===== config.mk =====
export PLATFORM = asap7
export DESIGN_NAME = reg_file_wb_arbiter_flat
export DESIGN_NICKNAME = d
export VERILOG_FILES = /design/src/rtl/reg_file_wb_arbiter_if.sv /design/src/rtl/reg_file_wb_arbiter.sv /design/src/flat_wrapper.sv
export SDC_FILE = /design/constraint.sdc
export NUM_CORES = 1
export LEC_CHECK = 0
export BUFFER_PORTS_ARGS = -buffer_cell BUFx2_ASAP7_75t_R
export CELL_PAD_IN_SITES_DETAIL_PLACEMENT = 2
export CELL_PAD_IN_SITES_GLOBAL_PLACEMENT = 2
export CORE_UTILIZATION = 32
export CORNER = TC
export DETAILED_ROUTE_END_ITERATION = 16
export PLACE_DENSITY_LB_ADDON = 0.15
export SYNTH_ARGS = -nofsm -noshare
export SYNTH_HDL_FRONTEND = slang
export SYNTH_SLANG_ARGS = --single-unit
export TNS_END_PERCENT = 1

===== constraint.sdc =====
# times in ps, capacitances in fF
create_clock -name clk -period 322 [get_ports clk]
set_input_delay 16.1 -clock clk [delete_from_list [all_inputs] [get_ports clk]]
set_output_delay 16.1 -clock clk [all_outputs]
set_load 5 [all_outputs]

===== src/rtl/reg_file_wb_arbiter_if.sv =====
// Writeback bus between the two requesters (A = ALU/EX, B = MEM/load),
// the arbiter, and the register file write port / hazard logic.
interface reg_file_wb_arbiter_if #(
    parameter int DATA_W = 32,
    parameter int ADDR_W = 5
);
    // Requester A
    logic                     a_valid;
    logic [ADDR_W-1:0]        a_addr;
    logic [DATA_W-1:0]        a_data;
    logic                     a_ready;
    // Requester B
    logic                     b_valid;
    logic [ADDR_W-1:0]        b_addr;
    logic [DATA_W-1:0]        b_data;
    logic                     b_ready;
    // Register file write port and hazard mask
    logic                     write;
    logic [ADDR_W-1:0]        WR;
    logic [DATA_W-1:0]        WD;
    logic                     grant_b;
    logic [(1<<ADDR_W)-1:0]   pending_mask;

    // Requester / consumer side
    modport master (
        output a_valid, a_addr, a_data, b_valid, b_addr, b_data,
        input  a_ready, b_ready, write, WR, WD, grant_b, pending_mask
    );

    // Arbiter side
    modport slave (
        input  a_valid, a_addr, a_data, b_valid, b_addr, b_data,
        output a_ready, b_ready, write, WR, WD, grant_b, pending_mask
    );
endinterface


===== src/rtl/reg_file_wb_arbiter.sv =====
// Two-requester writeback arbiter for a single-write-port register file.
// Each side has a one-entry buffer; buffers drain round-robin, except that
// two entries for the same register drain oldest-first so the younger value
// is what remains in the register file.
module reg_file_wb_arbiter #(
    parameter int DATA_W  = 32,
    parameter int ADDR_W  = 5,
    parameter bit DROP_R0 = 1'b1
) (
    input  logic                 clk,
    input  logic                 reset,   // async, active low
    input  logic                 flush,
    reg_file_wb_arbiter_if.slave bus
);
    // Buffer state
    logic              a_v_q, a_v_d, b_v_q, b_v_d;
    logic [ADDR_W-1:0] a_addr_q, a_addr_d, b_addr_q, b_addr_d;
    logic [DATA_W-1:0] a_data_q, a_data_d, b_data_q, b_data_d;
    logic              last_grant_q, last_grant_d;   // 0 = A, 1 = B
    logic              a_older_q, a_older_d;

    // Derived control
    logic wr_en, gb;
    logic a_rdy, b_rdy;
    logic a_drain, b_drain;
    logic a_load, b_load;

    // State register; reset starts with last_grant = B so A wins the first tie
    always_ff @(posedge clk or negedge reset) begin
        if (!reset) begin
            a_v_q        <= 1'b0;
            b_v_q        <= 1'b0;
            a_addr_q     <= '0;
            b_addr_q     <= '0;
            a_data_q     <= '0;
            b_data_q     <= '0;
            last_grant_q <= 1'b1;
            a_older_q    <= 1'b0;
        end else begin
            a_v_q        <= a_v_d;
            b_v_q        <= b_v_d;
            a_addr_q     <= a_addr_d;
            b_addr_q     <= b_addr_d;
            a_data_q     <= a_data_d;
            b_data_q     <= b_data_d;
            last_grant_q <= last_grant_d;
            a_older_q    <= a_older_d;
        end
    end

    // Grant, readiness and load decisions; all depend on registered state so
    // ready never combinationally follows valid
    always_comb begin
        wr_en = a_v_q | b_v_q;
        gb    = 1'b0;
        if (a_v_q && b_v_q)
            gb = (a_addr_q == b_addr_q) ? ~a_older_q : ~last_grant_q;
        else if (b_v_q)
            gb = 1'b1;
        a_drain = wr_en & ~gb;
        b_drain = wr_en &  gb;
        a_rdy   = ~a_v_q | a_drain;
        b_rdy   = ~b_v_q | b_drain;
        // Writes to r0 complete the handshake but are never buffered
        a_load  = bus.a_valid & a_rdy & ~flush & !(DROP_R0 && (bus.a_addr == '0));
        b_load  = bus.b_valid & b_rdy & ~flush & !(DROP_R0 && (bus.b_addr == '0));
    end

    // Next-state: drain the granted buffer, refill on handshake, track age
    always_comb begin
        a_v_d        = a_v_q;
        b_v_d        = b_v_q;
        a_addr_d     = a_addr_q;
        b_addr_d     = b_addr_q;
        a_data_d     = a_data_q;
        b_data_d     = b_data_q;
        last_grant_d = last_grant_q;
        a_older_d    = a_older_q;
        if (flush) begin
            // The current write still reaches the reg file; everything buffered is dropped
            a_v_d     = 1'b0;
            b_v_d     = 1'b0;
            a_older_d = 1'b0;
        end else begin
            if (a_drain) a_v_d = 1'b0;
            if (b_drain) b_v_d = 1'b0;
            if (a_load) begin
                a_v_d    = 1'b1;
                a_addr_d = bus.a_addr;
                a_data_d = bus.a_data;
            end
            if (b_load) begin
                b_v_d    = 1'b1;
                b_addr_d = bus.b_addr;
                b_data_d = bus.b_data;
            end
            if (wr_en) last_grant_d = gb;
            // Same-edge loads: MEM carries the older instruction.
            // Single load: it is younger only if the other side keeps a live entry.
            if (a_load && b_load)
                a_older_d = 1'b0;
            else if (a_load)
                a_older_d = ~(b_v_q & ~b_drain);
            else if (b_load)
                a_older_d = a_v_q & ~a_drain;
        end
    end

    // Outputs: write port fields from the granted buffer, pending-write mask
    always_comb begin
        bus.a_ready      = a_rdy;
        bus.b_ready      = b_rdy;
        bus.write        = wr_en;
        bus.grant_b      = gb;
        bus.WR           = '0;
        bus.WD           = '0;
        if (wr_en) begin
            bus.WR = gb ? b_addr_q : a_addr_q;
            bus.WD = gb ? b_data_q : a_data_q;
        end
        bus.pending_mask = '0;
        if (a_v_q) bus.pending_mask[a_addr_q] = 1'b1;
        if (b_v_q) bus.pending_mask[b_addr_q] = 1'b1;
    end
endmodule

===== src/flat_wrapper.sv =====
// flat-port wrapper written by rule: the top's interface ports become plain ports
module reg_file_wb_arbiter_flat 
#(
    parameter int DATA_W  = 32,
    parameter int ADDR_W  = 5,
    parameter bit DROP_R0 = 1'b1
)
  (clk, reset, flush, bus_a_valid, bus_a_addr, bus_a_data, bus_b_valid, bus_b_addr, bus_b_data, bus_a_ready, bus_b_ready, bus_write, bus_WR, bus_WD, bus_grant_b, bus_pending_mask);
  reg_file_wb_arbiter_if #(.DATA_W(DATA_W), .ADDR_W(ADDR_W)) bus_i ();
  input  logic clk;
  input  logic reset;
  input  logic flush;
  input wire logic [$bits(bus_i.a_valid)-1:0] bus_a_valid;
  input wire logic [$bits(bus_i.a_addr)-1:0] bus_a_addr;
  input wire logic [$bits(bus_i.a_data)-1:0] bus_a_data;
  input wire logic [$bits(bus_i.b_valid)-1:0] bus_b_valid;
  input wire logic [$bits(bus_i.b_addr)-1:0] bus_b_addr;
  input wire logic [$bits(bus_i.b_data)-1:0] bus_b_data;
  output wire logic [$bits(bus_i.a_ready)-1:0] bus_a_ready;
  output wire logic [$bits(bus_i.b_ready)-1:0] bus_b_ready;
  output wire logic [$bits(bus_i.write)-1:0] bus_write;
  output wire logic [$bits(bus_i.WR)-1:0] bus_WR;
  output wire logic [$bits(bus_i.WD)-1:0] bus_WD;
  output wire logic [$bits(bus_i.grant_b)-1:0] bus_grant_b;
  output wire logic [$bits(bus_i.pending_mask)-1:0] bus_pending_mask;
  assign bus_i.a_valid = bus_a_valid;
  assign bus_i.a_addr = bus_a_addr;
  assign bus_i.a_data = bus_a_data;
  assign bus_i.b_valid = bus_b_valid;
  assign bus_i.b_addr = bus_b_addr;
  assign bus_i.b_data = bus_b_data;
  assign bus_a_ready = bus_i.a_ready;
  assign bus_b_ready = bus_i.b_ready;
  assign bus_write = bus_i.write;
  assign bus_WR = bus_i.WR;
  assign bus_WD = bus_i.WD;
  assign bus_grant_b = bus_i.grant_b;
  assign bus_pending_mask = bus_i.pending_mask;
  reg_file_wb_arbiter #(.DATA_W(DATA_W), .ADDR_W(ADDR_W), .DROP_R0(DROP_R0)) u_core (.clk(clk), .reset(reset), .flush(flush), .bus(bus_i));
endmodule

# Word level (Yosys, flattened, before mapping)
# Cells that the tools add are included.
# totals
ff_bits	78
latch_bits	0
ram_bits	0
romBits	0
in_bits	79
output_inout_bits	73
word_cells	73
mem_count	0
# classes
n_addsub	0
mul	0
n_div	0
order_cmp	4
eq_ne	1
shifts	0
muxes	23
n_bitwise	23
reduce_logical	14
# op_table
operator	count
32-bit 2-to-1 mux	4
32-bit OR	1
1-bit 2-to-1 mux	15
5-bit by 6-bit less-than comparator with 1-bit output, second input constant	2
1-bit bitwise AND	10
1-bit demux with 5-bit select	2
5-bit by 1-bit >= comparator with 1-bit output, second input constant	2
5-bit logical NOT	2
5-bit 2-to-1 mux	2
1-bit inverter	9
2-bit AND reduction	3
3-bit nonzero test	2
5-bit equality test	1
1-bit logical AND	4
4-bit nonzero test	1
1-bit OR	3
1-bit logical NOT	2

# Logic depth before layout (Yosys ltp)
# Gate-level depths: netlist of run 1.
# logic_depth
depth_word	12
mapped_depth	8
mapped_depth_nobuf	5

# Least setup slack after synthesis of run 1
# OpenSTA, ideal clock, no wires.
# synth_path
kind	flip-flop to output port
startpoint	register u_core.b_addr_q[4]
endpoint	output bus_WD[0]
arrival_ps	314.9
t_required_ps	305.9
setup_slack_ps	-9.0
path_stages_with_launch	8
path_buffers	2
cell_sequence	DFFASRHQNx1 > XOR2x1 > AOI221x1 > AND5x1 > NOR3x1 > BUFx2 > BUFx3 > OAI21x1
# synth_via
elab_chain_cells	5
# synth_lines
item	line_no	source
start, declared	reg_file_wb_arbiter.sv:17	logic [ADDR_W-1:0] a_addr_q, a_addr_d, b_addr_q, b_addr_d;
start signal, assigned	reg_file_wb_arbiter.sv:43	b_addr_q <= b_addr_d;
5-bit equality test	reg_file_wb_arbiter.sv:57	gb = (a_addr_q == b_addr_q) ? ~a_older_q : ~last_grant_q;
1-bit 2-to-1 mux	reg_file_wb_arbiter.sv:57	
1-bit 2-to-1 mux	reg_file_wb_arbiter.sv:56	if (a_v_q && b_v_q)
32-bit 2-to-1 mux	reg_file_wb_arbiter.sv:119	bus.WD = gb ? b_data_q : a_data_q;
32-bit 2-to-1 mux	reg_file_wb_arbiter.sv:117	if (wr_en) begin
end, declared	flat_wrapper.sv:23	output wire logic [$bits(bus_i.WD)-1:0] bus_WD;
# Every way passes these cells.

# Worst setup path in the final report of run 1
# layout_path
startpoint	register u_core.b_addr_q[2]
endpoint	output bus_WD[31]
# The elaborated chain is that of the path after synthesis.

==> results of run 1 <==
==> per-stage QoR <==
step	instance area, sq um	setup WS (ps)	total power [mW]	utilization	cells
floorplan	82.00	-4.815	0.5593	-	666
global placement	94.46	9.435	0.6481	0.3933	915
detailed placement	94.46	2.734	0.6527	0.3933	915
CTS	108.7	-64.51	0.8757	0.4524	1086
global route	110.4	-80.30	0.9249	0.4598	1098
finish	110.4	-68.23	0.8951	0.4598	1098
==> flip-flops by register name (all words and copies together), names as in the netlist <==
signal	cells
u_core.a_older_q	1
u_core.a_data_q	32
u_core.b_addr_q	5
u_core.b_v_q	1
u_core.a_v_q	1
u_core.b_data_q	32
u_core.a_addr_q	5
u_core.last_grant_q	1
==> power breakdown <==
part / leakage, nW / internal, mW / switching, mW
clock: 1.91 / 0.0736 / 0.107
sequential: 13.2 / 0.282 / 0.0377
combinational: 75.3 / 0.192 / 0.203
==> per-layer routing <==
metal / vias up / GRT usage / part of all wire / wire length [um]
M1: 2814 / - / - / -
M2: 4349 / 0.2554 / 0.41 / 1161
M3: 444 / 0.2068 / 0.49 / 1371
M4: 105 / 0.02498 / 0.070 / 198
M5: 0 / 0.02734 / 0.032 / 91
M6: 0 / 0 / 0 / 0
M7: - / 0 / 0 / 0
==> area by class of cell <==
| type | instances | area, sq um |
|---|---|---|
| Clock buffer | 12 | 1.239 |
| Clock inverter | 4 | 0.3791 |
| Fill cell | 1694 | 129.7 |
| Inverter | 85 | 3.762 |
| Multi-Input combinational cell | 366 | 39.19 |
| Sequential cell | 78 | 29.57 |
| Tap cell | 114 | 3.324 |
| Tie cell | 78 | 3.412 |
| Timing Repair Buffer | 361 | 29.55 |
==> critical path, stage by stage, from the launching register on <==
cell and delay [ps]:
DFFASRHQNx1 80, INVx2 21, AO221x2 40, OA31x2 46, NOR3x2 39, BUFx6f 34, OAI21x1 17, BUFx3 26
==> kinds of logic (layout without fill, tap and decap cells) <==
kind of cell / Yosys count / count (layout) / share of synthesized area
buf+inv: 144 / 462 / 0.1293
xor+xnor: 4 / 4 / 0.008347
other cells: 1 / 78 / 0.0005565
compound gates: 161 / 161 / 0.2313
simple gates: 201 / 201 / 0.2543
flops: 78 / 78 / 0.3762
==> synth_stat cells (4+ instances only) <==
master	instances	area share
NAND2x1	5	0.0056
NOR2x1	9	0.010
AND3x1	21	0.023
OR4x1	38	0.049
BUFx2	40	0.037
OR3x1	5	0.0056
AO21x2	60	0.078
AND4x1	75	0.097
OA21x2	4	0.0052
OAI21x1	35	0.052
OR2x2	34	0.038
AND2x2	4	0.0045
INVx1	85	0.047
AO32x1	15	0.022
AO21x1	20	0.022
BUFx12f	8	0.027
AO22x1	15	0.025
DFFASRHQNx1	78	0.38
BUFx6f	7	0.013
==> worst max path at each step <==
| stage | from | endpoint | slack, ps |
|---|---|---|---|
| finish | u_core.b_addr_q[2] | bus_WD[31] | -68 |
| floorplan | u_core.b_addr_q[4] | bus_WD[0] | -5 |
| CTS | u_core.b_addr_q[4] | bus_WD[25] | -65 |
| detailed placement | u_core.b_addr_q[4] | u_core.a_data_q[31] | 3 |
| global placement | u_core.b_addr_q[1] | u_core.a_data_q[28] | 9 |
| global route | u_core.b_addr_q[2] | bus_WD[30] | -80 |
==> timing repair <==
action | CTS | global route
resized for setup | 50 | 24
endpoints found under the setup margin | 101 | 144
hold endpoints to repair | 126 | 0
setup buffers | 2 | 10
hold buffers | 150 | 0
pin swaps | 20 | 69
gates cloned | 3 | 2
==> flow_summary.toml, run 1 <==
[status]
outcome = "finished, violations left"
violations = "setup timing"

[grt]
grt_pass1_vias = 7345
grt_pass1_wl_mm = 4.210
grt_max_degree = 43
grt_use_total = 0.1053
grt-ovfl-total = 0

[timing]
slew_headroom = 0.6895
finalSetupViolCount = 135
fin_hold_ws_ps = 4.334
skew_ps = 4.458
finalHoldViolations = 0
fmax_mhz = 2563
rsz0062_at_grt = "yes"
min_period_over_period = 1.212
finalWorstSetupSlack_ps = -68.23
final-max-slew-violation-count = 0
tightest_slew_ps = 99.37
min_period_ps = 390.2
tns_ps = -3520

[die]
core_sq_um = 240.2
die_area_sq_um = 312.3
num_rows = 57
dieWidth_um = 17.67
die_h_um = 17.67
io-pin-count = 152
initial_core_util = 0.3273

[cts]
clk_pin_slew_ps = 25
clkSinkCount = 78
cts_buffers = 9
h-tree-depth = 3
cts_tree = "built"
clockBufferDepth = 2
cts_root_buf = "BUFx4"
clk_latency_ps = 65

[route]
wl_per_cell_um = 2.570
vias = 7712
viasPerCell = 7.024
wirelength_mm = 2.822
drc = 0
ant_nets = 0
first_pass_iters = 4
drtIter0Drc = 167

[yosys]
synthCells = 589
synth_cell_type_count = 40
netlist_area_sq_um = 78.60
ys.warnings.count = 1
synthArstFlopShare = 1.000
avgSynthCellArea_sq_um = 0.1334
ys_ff_latch = 78
synth_ff_type = "DFFASRHQNx1"
ys_seq_area_frac = 0.3762

[placement]
portBuffers = 151
gp_congestion = 0.5704
dp_hpwl_mm = 1.936

[worst_setup_path]
critPathMaxFanout = 8
critical_path_arrival_ps = 374
crit_path_end_kind = "primary output"
reg2reg_depth = 7
r2r-end = "u_core.b_addr_q[4]"
ff2ff_setup_slack_ps = -12
worst-setup-path-type = "reg2out"
required_ps = 306
r2r-start = "u_core.b_addr_q[1]"
startpoint_type = "register"

[final_layout]
n_antenna_cell = 0
fin_nets = 1058
area_growth_pct = 40.49
layout-drive-gt1-share = 0.5102
final_common_cell = "BUFx2"
layout_common_cells = "BUFx2, INVx1, DFFASRHQNx1, TIEHIx1, AND4x1"

[job]
maxCapViolations = 0

[worst_hold_path]
hp-start = "bus_b_addr[2]"
worstHoldEndpoint = "u_core.b_addr_q[2]"
min_path_type = "in2reg"
min_path_cells = 4

[pwr]
cellPowerDensity_nw_per_um2 = 8105
max-vdd-ir-drop_mv = 2.063
p_leak_nw = 90.48
(Power assumes the default switching activity.)
==> run 2: changes to the inputs <==
==> constraint.sdc (replaced) <==
# times in ps, capacitances in fF
create_clock -name clk -period 322 [get_ports clk]
set_input_delay 16.1 -clock clk [delete_from_list [all_inputs] [get_ports clk]]
set_output_delay 16.1 -clock clk [all_outputs]
set_load 2 [all_outputs]
==> flow_summary.toml, run 2 (same netlist as run 1, synthesis figures left out) <==
[worst_hold_path]
hp-start = "bus_b_addr[2]"
min_path_type = "in2reg"
worstHoldEndpoint = "u_core.b_addr_q[2]"
min_path_cells = 4

[worst_setup_path]
r2r-end = "u_core.b_addr_q[4]"
startpoint_type = "register"
required_ps = 306
worst-setup-path-type = "reg2out"
r2r-start = "u_core.a_addr_q[4]"
reg2reg_depth = 6
critPathLaunch = "u_core.a_addr_q[1]"
ff2ff_setup_slack_ps = -7
crit_path_end_kind = "primary output"
critical_path_arrival_ps = 370
critPathMaxFanout = 28

[grt]
grt-ovfl-total = 0
grt_pass1_vias = 7405
grt_use_total = 0.1048
use_m2 = 0.2525
grt_max_degree = 43
grt_use_m3 = 0.2068
grt_pass1_wl_mm = 4.216
m4_usage = 0.02830
top_usage_layer = "M2"

[status]
outcome = "finished, violations left"
violations = "setup timing"

[timing]
finalSetupViolCount = 65
min_period_ps = 386.0
finalHoldViolations = 0
final-max-slew-violation-count = 0
fin_hold_ws_ps = 4.144
fmax_mhz = 2591
finalWorstSetupSlack_ps = -63.96
rsz0062_at_grt = "yes"
skew_ps = 4.570
tightest_slew_ps = 145.5
slew_headroom = 0.5452
min_period_over_period = 1.199

[die]
num_rows = 57
dieWidth_um = 17.67
initial_core_util = 0.3273
die_h_um = 17.67
io-pin-count = 152
die_area_sq_um = 312.3
core_sq_um = 240.2

[cts]
clkSinkCount = 78
clk_pin_slew_ps = 28
clockBufferDepth = 2
h-tree-depth = 3
cts_buffers = 9
cts_tree = "built"
cts_root_buf = "BUFx4"
clk_latency_ps = 66

[route]
wl_per_cell_um = 2.548
drtIter0Drc = 171
first_pass_iters = 3
vias = 7668
drc = 0
viasPerCell = 7.061
ant_nets = 0
wirelength_mm = 2.767

[pwr]
finalPower_uw = 860.8
cellPowerDensity_nw_per_um2 = 7899
max-vdd-ir-drop_mv = 3.711
p_leak_nw = 87.53

[final_layout]
n_antenna_cell = 0
area_growth_pct = 38.64
fin_nets = 1046
final_common_cell = "BUFx2"
layout_common_cells = "BUFx2, INVx1, DFFASRHQNx1, TIEHIx1, AND4x1"
top_regs = "u_core.a_data_q (32), u_core.b_data_q (32)"
layout-drive-gt1-share = 0.5010

[placement]
portBuffers = 151
gp_congestion = 0.5662
dp_hpwl_mm = 1.901
dpl_worst_slack_ps = 5.349

[job]
maxCapViolations = 0
run 2: changes by cell type in the layout (fill, tap and decap cells not counted), moves of 2 or more:
| cell | delta |
|---|---|
| BUFx3 | -26 |
| BUFx2 | +18 |
| BUFx6f | -8 |
| BUFx10 | +4 |
| INVx2 | -2 |
| INVx4 | +2 |
run 2: worst max-delay path by stage:
stage | slack, ps | to
after global routing | -76 | bus_WD[8]
after floorplan | -4 | u_core.a_addr_q[1]
after CTS | -64 | bus_WD[1]
after global placement | 5 | u_core.b_data_q[24]
after detailed placement | 5 | u_core.b_data_q[29]
final | -64 | bus_WD[8]
run 2: area by class of cell:
class | instances | area, sq um
fillers | 1664 | 131.2
multi-input cells | 366 | 39.03
flip-flops and latches | 78 | 29.57
repair buffers | 349 | 27.96
inverters | 85 | 3.776
tie cells | 78 | 3.412
well taps | 114 | 3.324
clock buffers | 11 | 1.196
clock inverters | 5 | 0.6998
run 2: repair_timing:
action,in CTS,in global routing
gates cloned,0,1
hold endpoints to repair,90,1
hold buffers,151,1
setup endpoints to repair,60,136
setup buffers,2,0
pin swaps,19,22
resized for setup,34,12
run 2: power by group:
group	switching, mW	internal, mW	leakage, nW
clock network	0.113	0.0755	2.05
registers	0.0324	0.282	13.2
logic	0.179	0.178	72.2
run 2: metal layers:
| layer | wire length, um | part of all wire | vias to the layer above |
|---|---|---|---|
| M1 | - | - | 2791 |
| M2 | 1141 | 0.41 | 4292 |
| M3 | 1332 | 0.48 | 483 |
| M4 | 211 | 0.076 | 102 |
| M5 | 80 | 0.029 | 0 |
| M6 | 0 | 0 | 0 |
| M7 | 0 | 0 | - |
run 2: through the flow:
step | instances | cell area (sq um) | TNS [ps] | utilization
detailed placement | 915 | 94.43 | 0 | 0.3932
floorplan | 666 | 81.97 | -215.5 | -
finish | 1086 | 109.0 | -2412 | 0.4537
global placement | 915 | 94.43 | 0 | 0.3932
CTS | 1084 | 108.3 | -2381 | 0.4509
global route | 1086 | 109.0 | -2952 | 0.4537
run 2: critical path: stages (launching register included):
cell and delay, ps:
DFFASRHQNx1 72, XOR2x2 37, AO221x2 43, OA31x2 36, BUFx12f 27, OR4x1 47, OAI21x1 11, BUFx2 24
==> run 3: changes to the inputs <==
- SETUP_SLACK_MARGIN: default -> 10.0
==> flow_summary.toml, run 3 (same netlist as run 1, synthesis figures left out) <==
[worst_setup_path]
crit_path_end_kind = "primary output"
critPathMaxFanout = 17
required_ps = 306
critical_path_arrival_ps = 370
r2r-end = "u_core.b_addr_q[4]"
path_cells = "XOR2x2, AO221x2, OA31x2, NOR3x1, BUFx10, OAI21x1, BUFx2"
slowest_delay_ps = 72
cpMaxStageDelayCell = "DFFASRHQNx1"
reg2reg_depth = 6
startpoint_type = "register"
ff2ff_setup_slack_ps = -9
worst-setup-path-type = "reg2out"
r2r-start = "u_core.a_addr_q[1]"

[die]
num_rows = 57
die_h_um = 17.67
dieWidth_um = 17.67
core_sq_um = 240.2
io-pin-count = 152
die_area_sq_um = 312.3
initial_core_util = 0.3273

[route]
viasPerCell = 7.038
drtIter0Drc = 196
ant_nets = 0
wirelength_mm = 2.756
wl_per_cell_um = 2.538
first_pass_iters = 4
vias = 7643
drc = 0

[final_layout]
final_common_cell = "BUFx2"
layout_common_cells = "BUFx2, INVx1, DFFASRHQNx1, TIEHIx1, AND4x1"
area_growth_pct = 38.88
final_util = 0.4545
layout-drive-gt1-share = 0.5051
n_antenna_cell = 0
top_regs = "u_core.a_data_q (32), u_core.b_data_q (32)"
fin_nets = 1046

[cts]
clkSinkCount = 78
clockBufferDepth = 2
clk_latency_ps = 66
cts_tree = "built"
h-tree-depth = 3
clk_pin_slew_ps = 27
cts_buffers = 9
cts_root_buf = "BUFx4"

[grt]
grt_pass1_wl_mm = 4.211
grt_pass1_vias = 7382
grt_max_degree = 43
grt-ovfl-total = 0
grt_use_total = 0.1048

[timing]
skew_ps = 4.652
fmax_mhz = 2591
min_period_over_period = 1.199
finalSetupViolCount = 83
rsz0062_at_grt = "yes"
finalHoldViolations = 0
min_period_ps = 385.9
tightest_slew_ps = 150.2
final-max-slew-violation-count = 0
slew_headroom = 0.5306
finalWorstSetupSlack_ps = -63.94

[placement]
portBuffers = 151
dp_hpwl_mm = 1.901
gp_congestion = 0.5662
dpl_worst_slack_ps = 5.349

[status]
violations = "setup timing"
outcome = "finished, violations left"

[job]
maxCapViolations = 0

[pwr]
p_leak_nw = 88.13
max-vdd-ir-drop_mv = 3.707
cellPowerDensity_nw_per_um2 = 7891

[worst_hold_path]
worstHoldEndpoint = "u_core.b_addr_q[3]"
hp-start = "bus_b_addr[3]"
min_path_cells = 4
min_path_type = "in2reg"
==> run 3: cell type report <==
cell class / instances / area (sq um)
fill: 1664 / 131.0
multi-input combinational: 366 / 39.09
sequential: 78 / 29.57
timing repair buffer: 349 / 28.08
inverter: 85 / 3.791
tie: 78 / 3.412
tap: 114 / 3.324
clock buffer: 11 / 1.196
clock inverter: 5 / 0.6998
==> run 3: how the worst max path moves through the flow <==
| stage | startpoint | slack [ps] | to | cells after the start |
|---|---|---|---|---|
| final | u_core.a_addr_q[1] | -64 | bus_WD[8] | 7 |
| after global routing | u_core.a_addr_q[1] | -76 | bus_WD[8] | 7 |
| after CTS | u_core.a_addr_q[4] | -64 | bus_WD[1] | 7 |
| after detailed placement | u_core.a_addr_q[1] | 5 | u_core.b_data_q[29] | 6 |
| after global placement | u_core.a_addr_q[1] | 5 | u_core.b_data_q[24] | 6 |
| after floorplan | u_core.b_addr_q[4] | -4 | u_core.a_addr_q[1] | 6 |
==> run 3: power breakdown <==
part | switching, mW | internal, mW | total, mW | leakage [nW]
Combinational | 0.179 | 0.180 | 0.358 | 72.8
Clock | 0.113 | 0.0755 | 0.189 | 2.05
Sequential | 0.0325 | 0.282 | 0.315 | 13.2
Total | 0.324 | 0.537 | 0.861 | 88.1
==> run 3: through the flow <==
step | TNS (ps) | cell area (sq um) | power, mW | hold slack [ps] | cells
floorplan | -215.5 | 81.97 | 0.5353 | -10.57 | 666
global placement | 0 | 94.43 | 0.6268 | 28.73 | 915
detailed placement | 0 | 94.43 | 0.6304 | 29.28 | 915
CTS | -2380 | 108.7 | 0.8587 | 0.8059 | 1084
global route | -3076 | 109.2 | 0.8912 | 0.9003 | 1086
finish | -2473 | 109.2 | 0.8614 | 4.585 | 1086
==> run 3: per-layer routing <==
layer  global-route usage  routed length (um)  vias up
M7                      0                   0        -
M6                      0                   0        0
M5                0.02391                  79        0
M4                0.02892                 212      102
M3                 0.2070                1325      508
M2                 0.2518                1139     4242
M1                      -                   -     2791
==> run 3: timing repair <==
action / 4_1_cts / 5_1_grt
gates cloned: 0 / 1
endpoints found under the hold margin: 90 / 1
gates resized for setup: 42 / 15
hold buffers: 151 / 1
setup endpoints to repair: 134 / 148
setup buffers: 2 / 0
pin swaps: 48 / 21
==> run 3: worst max-delay path: cells and delay by family, from the launching register on <==
family | cells | cell delay, ps
flip-flops | 1 | 72
buffers and inverters | 2 | 62
AND/OR/NAND/NOR | 1 | 31
AO/OA/AOI/OAI | 3 | 86
XOR/XNOR | 1 | 42
